--- src/rtl/pc_fetch.sv ---
// pc_fetch: program counter and fetch sequencer.
// It holds the current instruction address and drives the branch-target table
// index straight from the instruction's branch field. The returned target is
// used in the same cycle to compute the next PC, either as an absolute address
// or relative to the current PC. The block also sequences start, stall and
// halt, and counts taken branches.
//
// Ports:
//   i_clk          rising-edge clock
//   i_rst_n        asynchronous active-low reset
//   i_start        single-cycle pulse; begin execution at i_start_addr
//   i_start_addr   initial PC loaded on start
//   i_stall        hold PC this cycle
//   i_halt         decoded halt instruction at current PC
//   i_branch_en    current instruction is a branch
//   i_branch_cond  branch condition true
//   i_branch_rel   1 = PC-relative target, 0 = absolute target
//   i_branch_idx   table index field from the instruction
//   o_lut_addr     index to the target table (combinational copy of i_branch_idx)
//   i_target       16-bit target returned by the table, same cycle
//   o_pc           current instruction address
//   o_valid        PC holds a live instruction (RUN)
//   o_done         program halted
//   o_taken_cnt    taken branches since last start, saturating
module pc_fetch #(
    parameter int unsigned PC_W  = 10,
    parameter int unsigned CNT_W = 8
) (
    input  logic             i_clk,
    input  logic             i_rst_n,
    input  logic             i_start,
    input  logic [PC_W-1:0]  i_start_addr,
    input  logic             i_stall,
    input  logic             i_halt,
    input  logic             i_branch_en,
    input  logic             i_branch_cond,
    input  logic             i_branch_rel,
    input  logic [3:0]       i_branch_idx,
    output logic [3:0]       o_lut_addr,
    input  logic [15:0]      i_target,
    output logic [PC_W-1:0]  o_pc,
    output logic             o_valid,
    output logic             o_done,
    output logic [CNT_W-1:0] o_taken_cnt
);

    typedef enum logic [1:0] {
        IDLE   = 2'd0,
        RUN    = 2'd1,
        HALTED = 2'd2
    } state_t;

    state_t           r_state;
    logic [PC_W-1:0]  r_pc;
    logic [CNT_W-1:0] r_taken_cnt;

    state_t           w_state_nxt;
    logic [PC_W-1:0]  w_pc_nxt;
    logic [CNT_W-1:0] w_cnt_nxt;
    logic [PC_W-1:0]  w_next_tgt;
    logic             w_taken;

    // The table index is a pure wire so the table lookup and next-PC adder
    // form one combinational path into the PC register.
    assign o_lut_addr = i_branch_idx;

    assign w_taken = i_branch_en & i_branch_cond;

    // Relative: adding only the low PC_W bits of the 16-bit two's complement
    // offset gives the same result modulo 2^PC_W as a full signed add.
    always_comb begin
        w_next_tgt = i_target[PC_W-1:0];
        if (i_branch_rel) begin
            w_next_tgt = r_pc + i_target[PC_W-1:0];
        end
    end

    always_comb begin
        w_state_nxt = r_state;
        w_pc_nxt    = r_pc;
        w_cnt_nxt   = r_taken_cnt;
        unique case (r_state)
            IDLE, HALTED: begin
                if (i_start) begin
                    w_state_nxt = RUN;
                    w_pc_nxt    = i_start_addr;
                    w_cnt_nxt   = '0;
                end
            end
            RUN: begin
                if (i_stall) begin
                    w_state_nxt = RUN;
                end else if (i_halt) begin
                    w_state_nxt = HALTED;
                end else if (w_taken) begin
                    w_pc_nxt = w_next_tgt;
                    if (r_taken_cnt != '1) begin
                        w_cnt_nxt = r_taken_cnt + 1'b1;
                    end
                end else begin
                    w_pc_nxt = r_pc + 1'b1;
                end
            end
            default: begin
                w_state_nxt = IDLE;
            end
        endcase
    end

    always_ff @(posedge i_clk or negedge i_rst_n) begin
        if (!i_rst_n) begin
            r_state     <= IDLE;
            r_pc        <= '0;
            r_taken_cnt <= '0;
        end else begin
            r_state     <= w_state_nxt;
            r_pc        <= w_pc_nxt;
            r_taken_cnt <= w_cnt_nxt;
        end
    end

    assign o_pc        = r_pc;
    assign o_valid     = (r_state == RUN);
    assign o_done      = (r_state == HALTED);
    assign o_taken_cnt = r_taken_cnt;

endmodule

--- config.mk ---
export PLATFORM = asap7
export DESIGN_NAME = pc_fetch
export DESIGN_NICKNAME = d
export VERILOG_FILES = /design/src/rtl/pc_fetch.sv
export SDC_FILE = /design/constraint.sdc
export NUM_CORES = 1
export LEC_CHECK = 0
export ABC_AREA = 0
export BUFFER_PORTS_ARGS = -buffer_cell BUFx2_ASAP7_75t_R
export CAP_MARGIN = 20
export CORE_UTILIZATION = 39
export CORNER = WC
export DETAILED_ROUTE_END_ITERATION = 7
export HOLD_SLACK_MARGIN = 6.0
export PLACE_DENSITY = 0.74
export SYNTH_ARGS = -nofsm -noshare
export SYNTH_HDL_FRONTEND = slang
export SYNTH_SLANG_ARGS = --single-unit
--- constraint.sdc ---
# times in ps, capacitances in fF
create_clock -name i_clk -period 790 [get_ports i_clk]
set_clock_uncertainty 20 [all_clocks]
set_input_delay 39.5 -clock i_clk [delete_from_list [all_inputs] [get_ports i_clk]]
set_output_delay 39.5 -clock i_clk [all_outputs]
set_load 5 [all_outputs]
---- Word level (Yosys, flattened, before mapping) ----
Cells that the tools add are included.
word-level totals
  logic and storage cells ................. 38
  register bits after elaboration ......... 20
  RAM bits ................................ 0
  output and inout port bits .............. 24
  memory bits (read-only) ................. 0
  bits in latches ......................... 0
  memories ................................ 0
operators by class
  add/subtract/negate cells ............... 3
  $lt $le $gt $ge ......................... 0
  div/mod/pow operators ................... 0
  multiply operators ...................... 0
  reduce and logical (&&, ||, !) cells .... 6
  equal/unequal tests ..................... 9
  shifts and indexed selects .............. 0
  mux-type cells .......................... 16
  bitwise gates (word level) .............. 1
operators by type and width
  cell                                                    count
  2-to-1 mux 10 bit                                       5
  2-to-1 mux 8 bit                                        5
  one-hot mux 10 bit (2 select lines)                     1
  one-hot mux 8 bit (2 select lines)                      1
  adder 10 x 1 -> 10 bit (second input constant)          1
  adder 10 bit                                            1
  adder 8 x 1 -> 8 bit (second input constant)            1
  inequality test 8 bit (second input constant)           1
  2-to-1 mux 2 bit                                        3
  inequality test 2 bit (second input constant)           3
  AND reduction 6 bit                                     1
  inequality test 2 x 1 -> 1 bit (second input constant)  2
  one-hot mux 2 bit (2 select lines)                      1
  AND reduction 4 bit                                     1
  inequality test 3 bit (second input constant)           1
  equality test 2 x 1 -> 1 bit (second input constant)    1
  equality test 2 bit (second input constant)             1
  zero test 2 bit                                         1
  AND reduction 2 bit                                     1
  nonzero test 2 bit                                      1
  OR reduction 2 bit                                      1
  AND 1 bit                                               1

---- Logic depth before layout (Yosys ltp) ----
Gate-level depths: netlist (run 1).
  word-level depth ........................ 6
  gate-level depth with buffers ........... 12
  gate-level depth less buffers ........... 10

---- Worst setup path before layout (run 1) ----
OpenSTA, ideal clock, no wires.
  path kind ............................... reg-to-reg
  start point ............................. register r_pc[0], in the netlist o_pc[0]
  end point ............................... register r_pc[6], in the netlist o_pc[6]
  path slack .............................. 157.1 ps
  data arrival time ....................... 601.9 ps
  buffers on the path ..................... 2
  library setup time ...................... 10.9 ps
  period minus slack after synthesis ...... 632.9 ps
  stages on the path, launching flop included .. 13
  cell sequence ........................... DFFASRHQNx1 -> BUFx3 -> INVx2 -> AND2x2 -> FAx1 -> INVx1 -> OA211x2 -> OA31x2 -> OA211x2 -> OA211x2 -> OR4x1 -> AO32x1 -> BUFx3
between the ends
  longest elaborated chain between the ends .. 6
  elaborated cells on any way between the ends .. 7
  those cells by class .................... 2 x add/sub; 5 x mux
ends and longest elaborated chain
  what                                   line  source
  start, declared                        54    logic [PC_W-1:0] r_pc;
  start signal, assigned                 117   r_pc <= w_pc_nxt;
  adder 10 bit                           74    w_next_tgt = r_pc + i_target[PC_W-1:0];
  2-to-1 mux 10 bit                      73    if (i_branch_rel) begin
  2-to-1 mux 10 bit *                    95    end else if (w_taken) begin
  2-to-1 mux 10 bit *                    93    end else if (i_halt) begin
  2-to-1 mux 10 bit *                    91    if (i_stall) begin
  one-hot mux 10 bit (2 select lines) *  82    unique case (r_state)
Every way passes the cells marked *; elsewhere a longest branch is shown, timed or not. The select of a mux whose other input is x is not followed.
A chain may end at the register's enable or synchronous reset.

---- Worst setup path after layout (run 1) ----
  start point ............................. register r_pc[0], in the netlist o_pc[0]
  end point ............................... register r_pc[4], in the netlist o_pc[4]
Same word-level chain as after synthesis.

==> metrics.txt, run 1 <==
CTS tree=built; share of cells above drive strength 1=0.447; Vias=2832; Clk Latency, worst-skew pair=73 ps; LEAKAGE=387 nW; root buffer cell=BUFx2; Tmin final=643 ps; RSZ-0062 raised after global routing=no; Synth area leaders=DFFASRHQNx1 (23%), XNOR2x2 (5.3%), NAND2x1 (5.3%), OA211x2 (5.3%), AND2x2 (5.0%); fin util=0.481; endpoints failing hold=0; WL/cell=1.84 microns; Ports=62; grt ovf=0; final-report max-slew violation count=0; Die H=11.2 microns; H-tree depth=1; clk slew on worst S/H paths=61 ps; Post-Syn Area=33.3 sq um; arrival time worst endpoint=between 600 and 700 ps; M3 WL=roughly 370 microns; syn_area_per_cell=roughly 0.12 sq um; outcome=completed; overall routing resource usage=0.0728; via-per-instance ratio=6.94; CTS sink cnt=20; drt pass-1 iters=3; M2 WL=275 microns; Final nets=382; n_diodes=0; largest net degree at the start of global routing=21; Yosys reg bits=20; Synth area leader=DFFASRHQNx1; critical path class=reg2reg; Max-Cap Viols=0; Startpoint Class=register; post-route cell area=39.3 sq um; Worst EP required=838 ps; CP Buf/Inv Count=2; count leader, synth=INVx1; power density cells=5410 mW/mm^2; Gate Count Post-Synth=about 280; Die Wd=11.2 microns; VDD IR max=between 1000 and 1500 uV; Netlist cell types=43; Initial DRC Count=64; critical-path cell list=INVx2 -> AND2x2 -> FAx1 -> INVx1 -> OA211x2 -> NOR3x1 -> XNOR2x2 -> OA211x2 -> OR4x1 -> AO32x1; share of the synthesized area in the top cell type=0.228; Rows=33; slew margin rel.=0.439; final total power=roughly 210 uW; Max stage delay on crit path=about 140 ps; setup_tns=0 ps; top_reg_cell synth=DFFASRHQNx1; core area=81.8 sq um; routability-driven placement congestion ratio=0.529; full die area=126 sq um; CTS Buf Count=3; post-route ant nets=0; Worst Path Max Fanout=7; vias in the first global route=2713; Final Cycle Share=0.814; FMAX=1560 MHz; first-pass GRT wire length=1220 microns; final setup violation count=0; Initial Util=0.407; port bufs=47; Area Overhead vs Synth=18.0%; DR WL M4=about 74 microns; Crit path top cell by count=OA211x2; slowest CP cell=DFFASRHQNx1; DR DRC count=0; Post-Route WL=749 microns; Async S/R FF share, synth=1.00; critical path capture point type=register; placed cell area=37.6 sq um; delay-heaviest family, CP=compound AO/OA/AOI/OAI gates; yosys synthesis warning count=1; Longest Clk Path Bufs=2; number of fill cells=462; Least-Margin Pin Slew=180 ps; synth cell count leaders=INVx1 (31), DFFASRHQNx1 (20), NAND2x1 (20); Detailed Place HPWL=between 500 and 600 microns; hold slack=9.50 ps; register area share after synthesis=0.228; Worst Hold Class=in2reg
==> worst reg2reg max path, stage delays in order, from the launching register on <==
cell and delay, ps:
DFFASRHQNx1 139, INVx2 39, AND2x2 43, FAx1 57
INVx1 24, OA211x2 71, NOR3x1 27, XNOR2x2 63
OA211x2 50, OR4x1 57, AO32x1 47
==> kinds of logic (layout without fill, tap and decap cells) <==
logic type,Yosys count,in the layout,share of synthesized area
simple gates,96,96,0.270
xor+xnor,14,14,0.0678
fa+ha+maj,1,1,0.00613
other cells,1,20,0.00131
buf+inv,59,107,0.110
flops,20,20,0.228
compound gates,84,84,0.317
==> power by group <==
part           internal, mW  switching [mW]  leakage [nW]
registers            0.0323          0.0164          44.0
clock network       0.00352         0.00793          3.89
logic                0.0736          0.0787           339
==> what timing repair did <==
item | CTS | global route
setup buffers | 0 | 0
hold buffers | 19 | 0
resized for setup | 0 | 0
endpoints found under the hold margin | 29 | 0
==> per-layer routing <==
metal | vias up | part of all wire | track usage
M1 | 1080 | - | -
M2 | 1544 | 0.37 | 0.167
M3 | 171 | 0.50 | 0.152
M4 | 37 | 0.099 | 0.0194
M5 | 0 | 0.032 | 0.0144
M6 | 0 | 0 | 0
M7 | - | 0 | 0
==> layout make-up <==
class                   instances  area (sq um)  share of cell area
tie cells                      20         0.875              0.0223
multi-input cells             195          22.0               0.560
clock inverters                 1        0.0729             0.00185
flip-flops and latches         20          7.58               0.193
well taps                      66          1.92              0.0490
clock buffers                   3         0.219             0.00556
repair buffers                 66          4.81               0.122
inverters                      37          1.81              0.0460
==> registers in the layout, indices dropped and copies added (netlist names) <==
name	count
o_pc	10
o_taken_cnt	8
r_state	2
==> cell usage in the layout, fill, tap and decap left out, types with 2 or more instances in the layout <==
cell          n
AND2x2       19
AND3x1       13
AND4x1        5
AO21x1       19
AO221x1       2
AO22x1        2
AO32x1        9
AOI21x1       4
AOI22x1       3
BUFx2        69
DFFASRHQNx1  20
INVx1        31
INVx2         4
INVx3         2
NAND2x1      20
NOR2x1        6
NOR3x1        4
OA211x2      15
OA21x2        9
OA31x2        7
OAI21x1       6
OR2x2         8
OR3x1        12
OR4x1         5
OR5x1         2
TIEHIx1      20
XNOR2x2      11
XOR2x2        2
==> stage by stage <==
step / setup slack, ps / instances
floorplan: 157 / 294
global placement: 155 / 385
detailed placement: 149 / 385
CTS: 147 / 408
global route: 128 / 408
finish: 147 / 408
==> final timing paths <==
path | to | from | slack [ps] | cells after the start
min in group asynchronous | o_taken_cnt[5]$_DFFE_PN0P_ | i_rst_n | 23 | 4
max | o_pc[4]$_DFFE_PN0P_ | o_pc[0]$_DFFE_PN0P_ | 147 | 10
min | o_pc[2]$_DFFE_PN0P_ | i_start_addr[2] | 10 | 3
max in group asynchronous | o_pc[7]$_DFFE_PN0P_ | i_rst_n | 684 | 4
min reg2reg | o_taken_cnt[4]$_DFFE_PN0P_ | o_taken_cnt[4]$_DFFE_PN0P_ | 89 | 2
max reg2reg | o_pc[4]$_DFFE_PN0P_ | o_pc[0]$_DFFE_PN0P_ | 147 | 10
Note: power is estimated with default switching activity, not from simulation.
==> inputs of run 2 (changes only) <==
--- a/config.mk
+++ b/config.mk
@@ -5,14 +5,14 @@
 export SDC_FILE = /design/constraint.sdc
 export NUM_CORES = 1
 export LEC_CHECK = 0
-export ABC_AREA = 0
+export ABC_AREA = 1
 export BUFFER_PORTS_ARGS = -buffer_cell BUFx2_ASAP7_75t_R
 export CAP_MARGIN = 20
 export CORE_UTILIZATION = 39
 export CORNER = WC
 export DETAILED_ROUTE_END_ITERATION = 7
 export HOLD_SLACK_MARGIN = 6.0
-export PLACE_DENSITY = 0.74
+export PLACE_DENSITY = 0.77
 export SYNTH_ARGS = -nofsm -noshare
 export SYNTH_HDL_FRONTEND = slang
 export SYNTH_SLANG_ARGS = --single-unit
==> constraint.sdc (replaced) <==
# times in ps, capacitances in fF
create_clock -name i_clk -period 530 [get_ports i_clk]
set_clock_uncertainty 20 [all_clocks]
set_input_delay 26.5 -clock i_clk [delete_from_list [all_inputs] [get_ports i_clk]]
set_output_delay 26.5 -clock i_clk [all_outputs]
set_load 5 [all_outputs]
==> run 2 against run 1 <==
Net effect: via count is 11% lower; utilization is 3.7 points higher; clock-buffer cell count stayed put; combinational power is 73% higher; critical path depth is 2 higher; final cell count is 4.7% higher; routed wire length is 16% lower; fmax is 27% higher; sequential power is 37% higher; clock power is 42% higher; first-iteration DRC count is 16% lower.
==> metrics.txt, run 2 <==
outcome=completed (unchanged); most common cell after layout, fill and taps aside=BUFx2 (unchanged); number of fill cells=437 (was 462); final-report max-slew violation count=0 (unchanged); slowest CP cell=DFFASRHQNx1 (unchanged); Ports=62 (unchanged); Detailed Place HPWL=505 microns (was 570 microns); Die Wd=10.9 microns (was 11.2 microns); setup_tns=0 ps (unchanged); Die H=10.9 microns (was 11.2 microns); Longest Clk Path Bufs=2 (unchanged); Crit path top cell by count=AOI21x1 (was OA211x2); placed cell area=36.5 sq um (was 37.6 sq um); Worst EP required=553 ps (was 838 ps); power density cells=8830 mW/mm^2 (was 5410 mW/mm^2); VDD IR max=2050 uV (was 1390 uV); routability-driven placement congestion ratio=0.528 (was 0.529); Gate Count Post-Synth=261 (was 275); CTS tree=built (unchanged); reg2reg start=o_pc[1]$_DFFE_PN0P_ (was o_pc[0]$_DFFE_PN0P_); endpoints failing hold=0 (unchanged); final total power=347 uW (was 213 uW); slew margin rel.=0.549 (was 0.439); grt ovf=0 (unchanged); Startpoint Class=register (unchanged); DR WL M4=66 microns (was 74 microns); FMAX=1970 MHz (was 1560 MHz); largest net degree at the start of global routing=21 (unchanged); post-route cell area=39.3 sq um (about the same); RSZ-0062 raised after global routing=yes (was no); fin util=0.517 (was 0.481); Vias=2528 (was 2832); Worst Path Max Fanout=5 (was 7); arrival time worst endpoint=530 ps (was 692 ps); Initial DRC Count=54 (was 64); Final Cycle Share=0.957 (was 0.814); root buffer cell=BUFx2 (unchanged); count leader, synth=INVx1 (unchanged); full die area=118 sq um (was 126 sq um); Yosys reg bits=20 (unchanged); WL/cell=1.48 microns (was 1.84 microns); top_reg_cell synth=DFFASRHQNx1 (unchanged); M3 WL=316 microns (was 374 microns); H-tree depth=1 (unchanged); most frequent cells in the layout=BUFx2 (94), INVx1 (41), OAI21x1 (33), NAND2x1 (23), AOI21x1 (22) (was BUFx2 (69), INVx1 (31), NAND2x1 (20), DFFASRHQNx1 (20), TIEHIx1 (20)); critical path launch point=o_pc[1]$_DFFE_PN0P_ (was o_pc[0]$_DFFE_PN0P_); Post-Syn Area=30.7 sq um (was 33.3 sq um); share of the synthesized area in the top cell type=0.247 (was 0.228); CTS sink cnt=20 (unchanged); LEAKAGE=376 nW (was 387 nW); drt pass-1 iters=3 (unchanged); CTS Buf Count=3 (unchanged); first-pass GRT wire length=1080 microns (was 1220 microns); max reg flops=10 (unchanged); Clk Latency, worst-skew pair=71 ps (was 73 ps); core area=76.0 sq um (was 81.8 sq um); port bufs=47 (unchanged); Area Overhead vs Synth=28.0% (was 18.0%); Max-Cap Viols=0 (unchanged); Async S/R FF share, synth=1.00 (unchanged); n_diodes=0 (unchanged); syn_area_per_cell=0.118 sq um (was 0.121 sq um); M2 WL=228 microns (was 275 microns); synth cell count leaders=INVx1 (41), OAI21x1 (33), NAND2x1 (23) (was INVx1 (31), DFFASRHQNx1 (20), NAND2x1 (20)); critical-path cell list=INVx1 -> BUFx2 -> NAND2x1 -> NAND2x1 -> AOI21x1 -> OAI21x1 -> AOI21x1 -> AOI21x1 -> OAI21x1 -> AOI21x1 -> OAI21x1 -> BUFx2 (was INVx2 -> AND2x2 -> FAx1 -> INVx1 -> OA211x2 -> NOR3x1 -> XNOR2x2 -> OA211x2 -> OR4x1 -> AO32x1); Post-Route WL=632 microns (was 749 microns); R2R setup slack=23 ps (was 147 ps); Initial Util=0.404 (was 0.407); DR DRC count=0 (unchanged); Least-Margin Pin Slew=144 ps (was 180 ps); critical path class=reg2reg (unchanged); register area share after synthesis=0.247 (was 0.228); Tmin final=507 ps (was 643 ps); Rows=32 (was 33); Max stage delay on crit path=125 ps (was 139 ps); Synth area leaders=DFFASRHQNx1 (25%), OAI21x1 (13%), AOI21x1 (8.4%), NAND2x1 (6.5%), INVx1 (5.8%) (was DFFASRHQNx1 (23%), XNOR2x2 (5.3%), NAND2x1 (5.3%), OA211x2 (5.3%), AND2x2 (5.0%)); critical path capture point type=register (unchanged); yosys synthesis warning count=1 (unchanged); clk slew on worst S/H paths=58 ps (was 61 ps); Final nets=403 (was 382); Synth area leader=DFFASRHQNx1 (unchanged); post-route ant nets=0 (unchanged); share of cells above drive strength 1=0.402 (was 0.447); Netlist cell types=29 (was 43); vias in the first global route=2519 (was 2713); via-per-instance ratio=5.92 (was 6.94); final setup violation count=0 (unchanged); overall routing resource usage=0.0673 (was 0.0728); Worst Hold Class=in2async (was in2reg)
-- run 2: routing by layer --
layer  vias to the layer above  GRT usage  part of all wire
M5                           4     0.0153             0.030
M1                        1029          -                 -
M2                        1327      0.145              0.36
M6                           0    0.00108                 0
M4                          34     0.0221              0.10
M3                         134      0.142              0.50
M7                           -          0                 0
-- run 2: final cells by class --
cell class	count	area, sq um	share of cell area
multi-input combinational	182	20.0	0.508
sequential	20	7.58	0.193
timing repair buffer	92	6.72	0.171
inverter	45	2.03	0.0515
tap	64	1.87	0.0474
tie	20	0.875	0.0222
clock buffer	3	0.219	0.00556
clock inverter	1	0.0729	0.00185
-- run 2: per-stage QoR --
stage | hold slack, ps | cells | worst slack (ps)
finish | 8.90 | 427 | 22.8
global route | 10.2 | 427 | -3.56
CTS | 8.54 | 425 | 11.5
detailed placement | 33.1 | 388 | 25.2
global placement | 33.1 | 388 | 31.5
floorplan | -21.7 | 280 | 13.2
-- run 2: kinds of logic after synthesis --
logic type,share of synthesized area
other,0.00142
AND/OR/NAND/NOR,0.232
AO/OA/AOI/OAI,0.345
flip-flops,0.247
XOR/XNOR,0.0626
adder cells (fa/ha/maj),0.0109
buffers and inverters,0.102
-- run 2: critical path: cells and delay by family, from the launching register on --
kind | cells | cell delay [ps]
buffers and inverters | 3 | 117
and+or+nand+nor | 2 | 41
DFF | 1 | 125
AOI/OAI and AO/OA | 7 | 173
-- run 2: path summary, 6_finish.rpt --
check                                        endpoint  cells after the start
setup reg to reg                  o_pc[7]$_DFFE_PN0P_                     12
setup / recovery                  o_pc[7]$_DFFE_PN0P_                     12
min in group i_clk                o_pc[8]$_DFFE_PN0P_                      5
max in group asynchronous  o_taken_cnt[2]$_DFFE_PN0P_                      4
hold / removal             o_taken_cnt[5]$_DFFE_PN0P_                      4
hold reg to reg            o_taken_cnt[7]$_DFFE_PN0P_                      1
-- run 2: power by group --
part	total (mW)	switching, mW	internal, mW
Combinational	0.264	0.152	0.112
Clock	0.0163	0.0111	0.00523
Sequential	0.0668	0.0152	0.0516
Total	0.347	0.178	0.169
-- run 2: timing repair --
action / in CTS / in global routing
resized for setup: 0 / 1
endpoints found under the setup margin: 0 / 4
hold buffers: 33 / 0
setup buffers: 0 / 2
endpoints found under the hold margin: 36 / 0
==> inputs of run 3 (changes only) <==
--- a/config.mk
+++ b/config.mk
@@ -8,11 +8,14 @@
 export ABC_AREA = 1
 export BUFFER_PORTS_ARGS = -buffer_cell BUFx2_ASAP7_75t_R
 export CAP_MARGIN = 20
-export CORE_UTILIZATION = 39
+export CELL_PAD_IN_SITES_DETAIL_PLACEMENT = 1
+export CELL_PAD_IN_SITES_GLOBAL_PLACEMENT = 2
+export CORE_UTILIZATION = 30
 export CORNER = WC
+export CTS_CLUSTER_DIAMETER = 30
 export DETAILED_ROUTE_END_ITERATION = 7
 export HOLD_SLACK_MARGIN = 6.0
-export PLACE_DENSITY = 0.77
+export PLACE_DENSITY = 0.9
 export SYNTH_ARGS = -nofsm -noshare
 export SYNTH_HDL_FRONTEND = slang
 export SYNTH_SLANG_ARGS = --single-unit
==> run 3 against run 2 <==
Net effect: flip-flop and latch count unchanged; final cell count up 3.0%; die area up 24%; sequential share of layout area down 0.25 points; power up 1.6%; critical path type unchanged; sequential power about the same; routed wire length up 13%; critical path depth down 2.
==> metrics.txt, run 3 (synthesis results as in run 2) <==
largest net degree at the start of global routing=21 (unchanged); Final nets=406 (was 403); max reg flops=10 (unchanged); grt ovf=0 (unchanged); Final Cycle Share=0.957 (about the same); CP Buf/Inv Count=4 (was 3); full die area=147 sq um (was 118 sq um); delay-heaviest family, CP=buffers and inverters (was compound AO/OA/AOI/OAI gates); clk slew on worst S/H paths=63 ps (was 58 ps); slew margin rel.=0.548 (was 0.549); Longest Clk Path Bufs=2 (unchanged); final total power=353 uW (was 347 uW); share of cells above drive strength 1=0.410 (was 0.402); Seq pwr share=0.189 (was 0.192); overall routing resource usage=0.0599 (was 0.0673); slowest CP cell=DFFASRHQNx1 (unchanged); routability-driven placement congestion ratio=0.519 (was 0.528); clock share of power=0.048 (was 0.047); arrival time worst endpoint=530 ps (about the same); DR DRC count=0 (unchanged); Ports=62 (unchanged); Die H=12.1 microns (was 10.9 microns); critical path class=reg2reg (unchanged); RSZ-0062 raised after global routing=no (was yes); Vias=2541 (was 2528); Initial DRC Count=20 (was 54); final setup violation count=0 (unchanged); outcome=completed (unchanged); CTS tree=built (unchanged); via-per-instance ratio=5.78 (was 5.92); post-route ant nets=0 (unchanged); Initial Util=0.306 (was 0.404); Max-Cap Viols=0 (unchanged); Clk Latency, worst-skew pair=73 ps (was 71 ps); root buffer cell=BUFx2 (unchanged); VDD IR max=2430 uV (was 2050 uV); final-report max-slew violation count=0 (unchanged); power density cells=8860 mW/mm^2 (was 8830 mW/mm^2); first-pass GRT wire length=1180 microns (was 1080 microns); Rows=37 (was 32); LEAKAGE=379 nW (was 376 nW); FMAX=1970 MHz (about the same); Post-Route WL=711 microns (was 632 microns); CTS sink cnt=20 (unchanged); Crit path top cell by count=OAI21x1 (was AOI21x1); port bufs=47 (unchanged); H-tree depth=1 (unchanged); Worst Hold Class=in2reg (was in2async); Worst Path Max Fanout=13 (was 5); switching part of the total=0.513 (was 0.512); Worst EP required=553 ps (about the same); critical path capture point type=register (unchanged); NetSw=181 uW (was 178 uW); most common cell after layout, fill and taps aside=BUFx2 (unchanged); Comb power frac=0.763 (was 0.761); Least-Margin Pin Slew=144 ps (about the same); Max stage delay on crit path=121 ps (was 125 ps); Startpoint Class=register (unchanged); critical-path cell list=AND2x4 -> INVx1 -> OAI21x1 -> OAI21x1 -> INVx2 -> BUFx2 -> OA21x2 -> OAI21x1 -> BUFx2 -> NAND2x1 (was INVx1 -> BUFx2 -> NAND2x1 -> NAND2x1 -> AOI21x1 -> OAI21x1 -> AOI21x1 -> AOI21x1 -> OAI21x1 -> AOI21x1 -> OAI21x1 -> BUFx2); setup_tns=0 ps (unchanged); Tmin final=507 ps (about the same); Area Overhead vs Synth=29.8% (was 28.0%); endpoints failing hold=0 (unchanged); Die Wd=12.1 microns (was 10.9 microns); drt pass-1 iters=3 (unchanged); Cell Int Power=171 uW (was 169 uW); WL/cell=1.62 microns (was 1.48 microns); core area=100 sq um (was 76.0 sq um); Detailed Place HPWL=591 microns (was 505 microns); vias in the first global route=2631 (was 2519); most frequent cells in the layout=BUFx2 (97), INVx1 (40), OAI21x1 (33), NAND2x1 (23), AOI21x1 (22) (was BUFx2 (94), INVx1 (41), OAI21x1 (33), NAND2x1 (23), AOI21x1 (22)); n_diodes=0 (unchanged); CTS Buf Count=3 (unchanged)
-- run 3: power by group through the flow --
stage               Combinational [mW]  Sequential, mW  Clock [mW]
floorplan                        0.219          0.0654           0
finish                           0.270          0.0666      0.0169
global route                     0.284          0.0681      0.0184
global placement                 0.252          0.0688           0
CTS                              0.265          0.0683      0.0173
detailed placement               0.256          0.0692           0
-- run 3: worst paths after layout --
path                                             from                    endpoint  slack (ps)  cells after the start
max                            r_state[0]$_DFFE_PN0P_         o_pc[9]$_DFFE_PN0P_          23                     10
min                                           i_stall      r_state[1]$_DFFE_PN0P_           9                      5
max reg2reg                    r_state[0]$_DFFE_PN0P_         o_pc[9]$_DFFE_PN0P_          23                     10
min reg2reg                o_taken_cnt[7]$_DFFE_PN0P_  o_taken_cnt[7]$_DFFE_PN0P_          66                      1
max in group asynchronous                     i_rst_n         o_pc[6]$_DFFE_PN0P_         432                      4
min in group asynchronous                     i_rst_n  o_taken_cnt[6]$_DFFE_PN0P_          10                      4
-- run 3: stage by stage --
step	setup slack, ps	instances	cell area, sq um	util	hold slack (ps)
6_report	22.6	440	39.9	0.397	9.03
5_1_grt	2.24	440	39.9	0.397	7.05
4_1_cts	4.52	435	39.5	0.393	7.99
3_5_place_dp	34.9	399	36.8	0.367	33.1
3_3_place_gp	42.1	399	36.8	0.367	33.1
2_1_floorplan	13.2	280	31.6	-	-21.7
-- run 3: layer usage --
layer	vias to the layer above	wire [microns]	GRT usage
M2	1386	272	0.126
M6	0	0	0.000853
M1	1035	-	-
M3	84	369	0.131
M7	-	0	0
M4	32	43	0.0173
M5	4	26	0.0140
-- run 3: worst min-delay path, cell delays in order --
cell,delay [ps]
BUFx2,19
BUFx2,27
BUFx2,29
OAI21x1,13
OA21x2,23
-- run 3: repair_timing --
item | 4_1_cts | 5_1_grt
hold buffers | 32 | 0
endpoints found under the setup margin | 0 | 3
endpoints found under the hold margin | 36 | 0
resized for setup | 0 | 1
setup buffers | 0 | 5
-- run 3: final cells by class --
class                           instances  area, sq um
Multi-Input combinational cell        182         20.0
Tap cell                               74         2.16
Sequential cell                        20         7.58
Timing Repair Buffer                   95         6.94
Tie cell                               20        0.875
Clock buffer                            3        0.219
Fill cell                             688         60.5
Inverter                               45         2.04
Clock inverter                          1       0.0729
